## src/rtl/barrel_shifter_rotator_if.sv

```systemverilog
// Operand/result bundle for barrel_shifter_rotator; slave is the shifter side,
// master is whoever drives the operand and consumes the results.
interface barrel_shifter_rotator_if #(
    parameter int N = 8
);
    localparam int SA_W = $clog2(N);

    logic [N-1:0]    data_i;
    logic [SA_W-1:0] shift_amount_i;
    logic            shift_direction_i;
    logic            valid_i;
    logic [N-1:0]    shifted_data_o;
    logic [N-1:0]    shifted_data_q_o;
    logic            valid_o;

    modport slave (
        input  data_i,
        input  shift_amount_i,
        input  shift_direction_i,
        input  valid_i,
        output shifted_data_o,
        output shifted_data_q_o,
        output valid_o
    );

    modport master (
        output data_i,
        output shift_amount_i,
        output shift_direction_i,
        output valid_i,
        input  shifted_data_o,
        input  shifted_data_q_o,
        input  valid_o
    );
endinterface

```

## src/rtl/barrel_shifter_rotator.sv

```systemverilog
// N-bit rotating barrel shifter: log2(N)-stage right-rotate mux network, combinational
// and registered outputs. Define BARREL_SHIFTER_PIPE_EN for a 2-cycle registered path.
module barrel_shifter_rotator #(
    parameter int N = 8
) (
    input  logic                    clk,
    input  logic                    rst,
    barrel_shifter_rotator_if.slave bus
);
    localparam int SA_W = $clog2(N);

    if (N < 2 || (N & (N - 1)) != 0) begin : g_bad_n
        $error("barrel_shifter_rotator: N must be a power of two and >= 2");
    end

    function automatic logic [N-1:0] bit_reverse(input logic [N-1:0] x);
        logic [N-1:0] y;
        for (int k = 0; k < N; k++) begin
            y[k] = x[N-1-k];
        end
        return y;
    endfunction

    // Left rotate = reverse, rotate right, reverse; one right-rotate network serves both.
    logic [N-1:0] w_stage [SA_W+1];
    logic [N-1:0] w_result;

    assign w_stage[0] = bus.shift_direction_i ? bit_reverse(bus.data_i) : bus.data_i;

    for (genvar j = 0; j < SA_W; j++) begin : g_stage
        localparam int SH = 1 << j;
        assign w_stage[j+1] = bus.shift_amount_i[j]
                            ? {w_stage[j][SH-1:0], w_stage[j][N-1:SH]}
                            : w_stage[j];
    end

    assign w_result           = bus.shift_direction_i ? bit_reverse(w_stage[SA_W]) : w_stage[SA_W];
    assign bus.shifted_data_o = w_result;

    logic [N-1:0] r_data_q;
    logic         r_valid_q;

`ifdef BARREL_SHIFTER_PIPE_EN
    localparam int P = SA_W / 2;

    logic [N-1:0]    r_mid_data;
    logic [SA_W-1:P] r_mid_sa;
    logic            r_mid_dir;
    logic            r_mid_valid;
    logic [N-1:0]    w_tail [P:SA_W];
    logic [N-1:0]    w_tail_result;

    always_ff @(posedge clk or posedge rst) begin
        if (rst) begin
            r_mid_data  <= '0;
            r_mid_sa    <= '0;
            r_mid_dir   <= 1'b0;
            r_mid_valid <= 1'b0;
        end else begin
            r_mid_valid <= bus.valid_i;
            if (bus.valid_i) begin
                r_mid_data <= w_stage[P];
                r_mid_sa   <= bus.shift_amount_i[SA_W-1:P];
                r_mid_dir  <= bus.shift_direction_i;
            end
        end
    end

    // Second half of the network re-built on the registered mid-point.
    assign w_tail[P] = r_mid_data;

    for (genvar j = P; j < SA_W; j++) begin : g_tail
        localparam int SH = 1 << j;
        assign w_tail[j+1] = r_mid_sa[j]
                           ? {w_tail[j][SH-1:0], w_tail[j][N-1:SH]}
                           : w_tail[j];
    end

    assign w_tail_result = r_mid_dir ? bit_reverse(w_tail[SA_W]) : w_tail[SA_W];

    always_ff @(posedge clk or posedge rst) begin
        if (rst) begin
            r_data_q  <= '0;
            r_valid_q <= 1'b0;
        end else begin
            r_valid_q <= r_mid_valid;
            if (r_mid_valid) begin
                r_data_q <= w_tail_result;
            end
        end
    end
`else
    // NOTE: non-blocking assignments keep every flop sampling pre-edge values.
    always_ff @(posedge clk or posedge rst) begin
        if (rst) begin
            r_data_q  <= '0;
            r_valid_q <= 1'b0;
        end else begin
            r_valid_q <= bus.valid_i;
            if (bus.valid_i) begin
                r_data_q <= w_result;
            end
        end
    end
`endif

    assign bus.shifted_data_q_o = r_data_q;
    assign bus.valid_o          = r_valid_q;
endmodule

```

## src/flat_wrapper.sv

```systemverilog
// flat-port wrapper written by rule: the top's interface ports become plain ports
module barrel_shifter_rotator_flat 
#(
    parameter int N = 8
)
  (clk, rst, bus_data_i, bus_shift_amount_i, bus_shift_direction_i, bus_valid_i, bus_shifted_data_o, bus_shifted_data_q_o, bus_valid_o);
  barrel_shifter_rotator_if #(.N(N)) bus_i ();
  input  logic clk;
  input  logic rst;
  input wire logic [$bits(bus_i.data_i)-1:0] bus_data_i;
  input wire logic [$bits(bus_i.shift_amount_i)-1:0] bus_shift_amount_i;
  input wire logic [$bits(bus_i.shift_direction_i)-1:0] bus_shift_direction_i;
  input wire logic [$bits(bus_i.valid_i)-1:0] bus_valid_i;
  output wire logic [$bits(bus_i.shifted_data_o)-1:0] bus_shifted_data_o;
  output wire logic [$bits(bus_i.shifted_data_q_o)-1:0] bus_shifted_data_q_o;
  output wire logic [$bits(bus_i.valid_o)-1:0] bus_valid_o;
  assign bus_i.data_i = bus_data_i;
  assign bus_i.shift_amount_i = bus_shift_amount_i;
  assign bus_i.shift_direction_i = bus_shift_direction_i;
  assign bus_i.valid_i = bus_valid_i;
  assign bus_shifted_data_o = bus_i.shifted_data_o;
  assign bus_shifted_data_q_o = bus_i.shifted_data_q_o;
  assign bus_valid_o = bus_i.valid_o;
  barrel_shifter_rotator #(.N(N)) u_core (.clk(clk), .rst(rst), .bus(bus_i));
endmodule
```

## config.mk

```make
export PLATFORM = ihp-sg13g2
export DESIGN_NAME = barrel_shifter_rotator_flat
export DESIGN_NICKNAME = d
export VERILOG_FILES = /design/src/rtl/barrel_shifter_rotator_if.sv /design/src/rtl/barrel_shifter_rotator.sv /design/src/flat_wrapper.sv
export SDC_FILE = /design/constraint.sdc
export NUM_CORES = 1
export LEC_CHECK = 0
export ABC_CLOCK_PERIOD_IN_PS = 1700
export BUFFER_PORTS_ARGS = -buffer_cell sg13g2_buf_4
export CORE_AREA = 18 18 81 84
export CTS_CLUSTER_SIZE = 8
export DETAILED_ROUTE_END_ITERATION = 10
export DIE_AREA = 0 0 99 102
export HOLD_SLACK_MARGIN = 0.1
export MAX_ROUTING_LAYER = Metal4
export PLACE_DENSITY = 0.75
export SLEW_MARGIN = 40
export SYNTH_ARGS = -nofsm -noshare
export SYNTH_HDL_FRONTEND = slang
export SYNTH_SLANG_ARGS = --single-unit
export TNS_END_PERCENT = 30
```

## constraint.sdc

```tcl
create_clock -name clk -period 1.7 [get_ports clk]
set_input_delay 0.34 -clock clk [delete_from_list [all_inputs] [get_ports clk]]
set_output_delay 0.34 -clock clk [all_outputs]
set_load 0.05 [all_outputs]
```

==> impl_summary.md, run 1 <==
Clock network
The number of buffers added to fix hold violations after cts is 0. The maximum clock insertion buffer count is 2. The clock tree from TritonCTS is built. The number of H-tree levels is 1.

The clock sink count is 9. The library cell used as clock root buffer is sg13g2_buf_2. In this run, CTS created clock tree buffers numbering 3. The clock-pin slew on the worst setup and hold paths is 0.06 ns. For the worst-skew pair, the clock arrives at the later sink with an insertion delay of 0.15 ns.

Route
The average vias per placed instance is 6.57. The total via count in the routed design is 545. The number of iterations in the first detailed-routing pass is 4. After detailed routing, the number of remaining DRC violations is 0.

Dividing the detail-routed wire length by the instance count gives 32.7 µm. The post-route antenna net violation count is 0. Summed over all layers, the routed wires come to 2710 µm. The detailed router finished its first iteration with 28 violations.

Yosys
The biggest area contributor in the post-synthesis netlist is sg13g2_mux4_1. Counting flops and latches in the post-synthesis netlist gives 9. The top cell type's share of synthesized area is 0.400. The part of the Yosys area used for sequential elements is 0.289.

For this run, the number of Yosys warnings is 1. Yosys attributes the largest share of cell area to sg13g2_mux4_1, sg13g2_dfrbpq_1, sg13g2_mux2_1. The cell count after synthesis is 49. The average instance in the mapped netlist occupies 31.1 µm². The number of nets produced by synthesis is 64. The number of different library cells used by synthesis comes to 9. In this run the cell area of the synthesized design comes to 0.00152 mm².

Timing
The number of pins with negative max-slew slack in the final report is 0. Timing would allow up to 619 MHz. The max-fanout violation count is 0. The fraction of the cycle the final worst path needs is 0.950.

The final critical path time including I/O delays and setup is 1.61 ns. At the pin with the least slew margin, the transition time is 0.320 ns. The total count of hold-check failures in the final report is 0. The number of setup violations in the final report is 0. Measured against its own limit, the worst slew margin works out to 0.872. The final worst clock skew is 0 ns.

The accumulated negative setup slack is 0 ns. Setup repair after global routing left no endpoint under its margin.

Power and ir drop
The maximum resistive drop on vdd is 1.34 mV. The power density over the cells is 428 mW/mm². The power after layout is 0.000832 W. Summed over all cells, the static leakage comes to 147 nW.

Place
Once detailed placement completed, the half-perimeter wirelength came to 2360 µm. The placer congestion estimate is 0.690. The number of placed cells counting well taps is 78. The port buffer count is 31.

Final layout
Excluding fillers, the count of instances in the completed layout stands at 83. The final net count is 99. The repair_antennas step left the layout with diodes totalling 0. The fraction of layout instances using a drive strength above 1 is 0.494.

Relative to the synthesized area, the layout overhead comes to 27.5%. The final core utilization is 0.485.

Floorplan
The die area is 0.0101 mm². The height of the die is 102 µm. The overall die width is 99 µm. The region available for standard cell placement spans 0.00401 mm². The flow inserted 0 tap cells. The cell row count is 17. The initial cell density of the core is 0.380. The number of I/O pins is 32.

Critical path
The worst setup path is of the primary input to output port kind. The required time of the worst setup path is 1.36 ns. The number of buffer and inverter instances along the worst setup path is 3. The cell family with the largest share of critical-path delay is multiplexers. On the worst path, the slowest cell contributes a delay of 0.24 ns. The slowest stage of the critical path belongs to the cell sg13g2_mux4_1. The data arrival time of the worst path is 1.27 ns. Walking the worst path, the cells encountered are buf_8, buf_8, mux2_2, mux4_1, mux4_1, buf_4. The kind of start point of the critical path is a primary input. The worst setup path is captured at an output port. Of all nets on the critical path, the largest fanout is 6.

Run
Across the run, the number of max-cap violations was 0.

GRT
Across every metal layer, demand over resource in global routing totals 0.0536. The via count of the first global-routing pass is 631. The initial antenna violation count is 0.

The first global-routing pass estimated 4330 µm of wire. The maximum number of pins on one net before global-route repair is 9. The final global-route overflow total is 0.

Worst hold path
The worst min-delay path class is register to register.

Run status
The run finished with clean final reports.
[placed cells by master, fill, tap and decap left out]
cell,instances
sg13g2_buf_1,4
sg13g2_mux2_1,10
sg13g2_buf_4,27
sg13g2_mux4_1,16
sg13g2_dfrbpq_1,9
sg13g2_inv_1,2
sg13g2_buf_2,3
sg13g2_buf_8,5
sg13g2_mux2_2,6
sg13g2_xnor2_1,1
[layout make-up]
type / count / area (µm²)
repair buffers: 36 / 539
clock buffers: 3 / 27.2
inverters: 1 / 5.44
multi-input cells: 33 / 925
flip-flops and latches: 9 / 441
fillers: 219 / 2070
clock inverters: 1 / 5.44
[path summary, 6_finish.rpt]
check | depth (start not counted) | end | startpoint | slack (ns)
max | 6 | bus_shifted_data_o[0] | bus_shift_direction_i | 0.09
min | 1 | u_core.bus.shifted_data_q_o[4] | u_core.bus.shifted_data_q_o[4] | 0.33
max reg2reg | 1 | u_core.bus.shifted_data_q_o[6] | u_core.bus.shifted_data_q_o[6] | 1.29
min reg2reg | 1 | u_core.bus.shifted_data_q_o[4] | u_core.bus.shifted_data_q_o[4] | 0.33
max in group asynchronous | 3 | u_core.bus.shifted_data_q_o[0] | rst | 1.02
min in group asynchronous | 2 | u_core.bus.shifted_data_q_o[2] | rst | 0.46
[flip-flops by register name (all words and copies together) (netlist names)]
signal and count:
u_core.bus.valid_o 1, u_core.bus.shifted_data_q_o 8
[report_power, final]
part | internal (W) | total [W] | switching (W)
clock | 0.0000368 | 0.0000820 | 0.0000451
sequential | 0.000335 | 0.000350 | 0.0000143
combinational | 0.000190 | 0.000400 | 0.000210
total | 0.000562 | 0.000832 | 0.000270
[synthesized netlist by cell type]
cell / n
sg13g2_buf_1: 2
sg13g2_buf_16: 2
sg13g2_buf_8: 2
sg13g2_dfrbpq_1: 9
sg13g2_inv_1: 1
sg13g2_mux2_1: 10
sg13g2_mux2_2: 6
sg13g2_mux4_1: 16
sg13g2_xnor2_1: 1
[layer usage]
layer / GRT usage / up-vias / routed length, µm
Metal1: - / 299 / -
Metal2: 0.0945 / 244 / 1390
Metal3: 0.0635 / 2 / 1310
Metal4: 0 / 0 / 4
Metal5: - / - / 0
[metrics by stage]
stage / hold slack, ns / worst slack, ns / instance area (µm²)
2_1_floorplan: 0.372 / 0.141 / 1520
3_3_place_gp: 0.312 / 0.0635 / 1870
3_5_place_dp: 0.314 / 0.0356 / 1870
4_1_cts: 0.330 / 0.0332 / 1900
5_1_grt: 0.348 / 0.0196 / 1940
6_report: 0.326 / 0.0850 / 1940
[what timing repair did]
item                                    4_1_cts  5_1_grt
gates resized for setup                       0        4
setup buffers                                 0        1
endpoints found under the setup margin        0        6
[logic make-up (layout without fill, tap and decap cells)]
family / count (synthesis) / after routing / synth area share
XOR/XNOR: 1 / 1 / 0.00952
multiplexers: 32 / 32 / 0.598
buffers and inverters: 7 / 41 / 0.104
flip-flops: 9 / 9 / 0.289
No activity file was read; power rests on OpenSTA's default activity.
==> inputs of run 2 (changes only) <==
ABC_AREA = 1   (was unset)
PLACE_DENSITY = 0.8   (was 0.75)
==> run 2 against run 1 <==
Synthesized cell count rose to 2.9 times the previous value. Highest routed layer unchanged. Global-route usage rose by 1.6 points. Critical endpoint is now bus_shifted_data_o[2]. Maximum frequency rose by 1.6%. Combinational power fell by 27%. Largest power group is now registers. Total power fell by 17%. Final cell count rose by 120%. Non-clock buffer count rose by 4.
==> impl_summary.md, run 2 <==
Run status
The flow ran to the end, and the final reports show no timing, DRC or antenna violations.

Worst hold path
For hold timing, the worst endpoint is u_core.bus.valid_o. The worst min-delay path class is primary input to register. Along the worst hold path, the cell count comes to 1. In this run the most critical hold path is launched from bus_valid_i.

Floorplan
From bottom edge to top edge, the die measures 102 µm. The initialized floorplan defines 17 standard-cell rows. The core area is 0.00401 mm². The overall die width is 99 µm. The die covers 0.0101 mm². The initial utilization of the core area, before any placement, comes to 0.421. Across the placement rows, the number of tap cells is 0.

32 I/O pins were placed.

Yosys
The synthesized design contains 9 register bits. The number of warning messages in the yosys log is 1. Of all cell types, the one taking the most synthesized area is sg13g2_nand3_1.

After synthesis the cells add up to 0.00169 mm². Ranked by total cell area, the synthesized netlist is headed by sg13g2_nand3_1, sg13g2_dfrbpq_1, sg13g2_nand2_1. The commonest cells after synthesis are sg13g2_nand3_1, sg13g2_nand2_1, sg13g2_nand2_2. The part of the Yosys area used for sequential elements is 0.261. The cell count after synthesis came out at 142.

The post-synthesis cell type count is 12. The number of nets produced by synthesis is 157. Among all cell types in the netlist, the one instantiated most often is sg13g2_nand3_1. The top cell type's share of synthesized area is 0.301. The leading register cell type out of synthesis is sg13g2_dfrbpq_1. The mean post-synth cell area is 11.9 µm².

Final layout
Counting the fill cells in the layout gives 247. The number of flip-flops in the largest register is 8. Leaving out fill and tap cells, the most frequent cell in the layout is sg13g2_nand3_1.

The final net count is 195. The fraction of layout instances using a drive strength above 1 is 0.291. In the layout the commonest cells are sg13g2_nand3_1, sg13g2_nand2_1, sg13g2_buf_4, sg13g2_nand2_2, sg13g2_dfrbpq_1. 0 antenna diodes ended up in the layout. The synthesis-to-layout area growth is 23.3%.

Power and ir drop
Summing internal, switching and leakage power gives 0.000692 W. The worst-case IR drop observed on VDD is 1.03 mV. The power density over the cells is 333 mW/mm².

For this design the static power due to leakage is 132 nW.

Timing
The number of pins with negative max-slew slack in the final report came to 0. The max-fanout violation count is 0. The highest attainable clock frequency is 629 MHz.

Hold timing on the final database bottoms out at a slack of 0.291 ns. Dividing the final minimum period by the clock period gives 0.935. The final critical path time including I/O delays and setup is 1.59 ns. Setup repair after global routing left no endpoint under its margin. Adding up every negative setup slack in the final design gives 0 ns. Setup violations remaining at the end of the flow were counted as 0. The final worst clock skew is 0 ns. The worst slew margin relative to its limit is 0.931. The transition at the pin with the smallest max-transition slack is 0.174 ns.

The total count of hold-check failures in the final report came to 0.

Clock network
CTS saw 9 sinks. For the worst-skew pair, the clock arrives at the later sink with an insertion delay of 0.15 ns. The clock tree from TritonCTS is built. The library cell used as clock root buffer is sg13g2_buf_2. The clock-pin slew on the worst setup and hold paths is 0.05 ns. Buffers inserted during clock tree synthesis total 3. No sink is reached through more buffers than the 2 on the longest clock path. In this run the number of H-tree levels came out at 1. In this run the post-CTS setup repair buffer count came out at 0.

Critical path
The data arrival time of the worst path is 1.25 ns. The slack of the worst reg-to-reg path is 1.28 ns. The endpoint identified for the worst register-to-register timing path is u_core.bus.shifted_data_q_o[7]. The classification of the worst setup path is primary input to output port. At the worst endpoint, the required time is 1.36 ns. The worst setup path is launched from a primary input.

The largest single stage delay on the critical path is 0.12 ns. The cell family contributing the most delay on the critical path is simple AND/OR/NAND/NOR gates. The worst reg-to-reg path cell count is 2. Of all nets on the critical path, the largest fanout is 6. The origin of the critical flop-to-flop path is u_core.bus.shifted_data_q_o[7]. The slowest stage of the critical path belongs to the cell sg13g2_buf_4. The signal on the critical path passes through buf_4, buf_4, nand2_1, nand3_1, nand3_1, nand3_1, nand2_1, nand2_1, and2_1, buf_4. The number of buffer and inverter instances along the worst setup path is 3. The endpoint type of the worst setup path is an output port.

Run
The number of maximum-capacitance constraint violations is 0.

Place
At the end of routability-driven placement, the weighted congestion stood at 0.606. Buffers placed on the I/O ports in this run total 31. Once detailed placement completed, the half-perimeter wirelength came to 3090 µm.

Route
The average vias per placed instance is 5.66. The detail route stage leaves a number of antenna-violating nets equal to 0. The number of remaining DRC errors is 0. After detailed routing, the average wire length per cell comes to 19.2 µm.

The starting DRC count in detailed routing is 63. Wires add up to 3430 µm. The number of iterations in the first detailed-routing pass is 4. The total via count in the routed design is 1013.

GRT
Entering global routing, the biggest net connects 9 pins. The total track usage is 0.0697. The initial antenna violation count is 0. Global routing finished with a remaining overflow of 0. The first global-routing pass estimated 5880 µm of wire. The via count of the first global-routing pass was 1029.
==> run 2: cell types whose count changed in the layout (fill, tap and decap cells not counted), sizes merged, moves of 4 or more <==
cell / delta
nand2: +56
and2: +8
mux2: -16
nand3: +56
inv: +5
mux4: -16
buf: +4
==> run 2: where the power goes <==
part           internal, W  switching [W]
Combinational     0.000111       0.000182
Sequential        0.000313     0.00000919
Clock            0.0000366      0.0000401
Total             0.000461       0.000231
==> run 2: worst register-to-register path, stage delays in order, from the launching register on <==
cell and delay (ns):
sg13g2_dfrbpq_1 0.20, sg13g2_nand2_1 0.06, sg13g2_nand2_1 0.05
==> run 2: final cells by class <==
class / count / area (µm²) / share of cell area
inverters: 6 / 50.8 / 0.0244
clock inverters: 1 / 5.44 / 0.00262
flip-flops and latches: 9 / 441 / 0.212
clock buffers: 3 / 27.2 / 0.0131
multi-input cells: 120 / 1030 / 0.497
repair buffers: 40 / 523 / 0.251
==> run 2: per-layer routing <==
metal | part of all wire | track usage | routed length [µm] | vias to the layer above
Metal5 | 0 | - | 0 | -
Metal4 | 0.0061 | 0 | 21 | 0
Metal3 | 0.45 | 0.0769 | 1550 | 8
Metal2 | 0.54 | 0.130 | 1860 | 450
Metal1 | - | - | - | 555
==> run 2: cell families (layout without fill, tap and decap cells) <==
family	count (synthesis)	in the layout	share of synthesized area
and+or+nand+nor	120	120	0.613
buffers and inverters	13	50	0.126
DFF	9	9	0.261
==> run 2: worst max path at each step <==
stage                     startpoint                     to  depth (start not counted)
6_report       bus_shift_direction_i  bus_shifted_data_o[2]                         10
3_5_place_dp   bus_shift_direction_i  bus_shifted_data_o[2]                         10
3_3_place_gp   bus_shift_direction_i  bus_shifted_data_o[2]                         10
4_1_cts        bus_shift_direction_i  bus_shifted_data_o[2]                         10
2_1_floorplan  bus_shift_direction_i  bus_shifted_data_o[4]                         10
5_1_grt        bus_shift_direction_i  bus_shifted_data_o[2]                         10
==> run 2: metrics by stage <==
step / cell area [µm²] / cells / utilization / setup WS, ns
after global placement: 2040 / 175 / 0.510 / 0.121
final: 2080 / 179 / 0.519 / 0.111
after detailed placement: 2040 / 175 / 0.510 / 0.0849
after floorplan: 1690 / 142 / - / 0.295
after CTS: 2080 / 179 / 0.518 / 0.0819
after global routing: 2080 / 179 / 0.519 / 0.0109
==> run 2: what timing repair did <==
action	CTS	global route
endpoints found under the setup margin	0	3
gates resized for setup	0	1
hold buffers	0	0
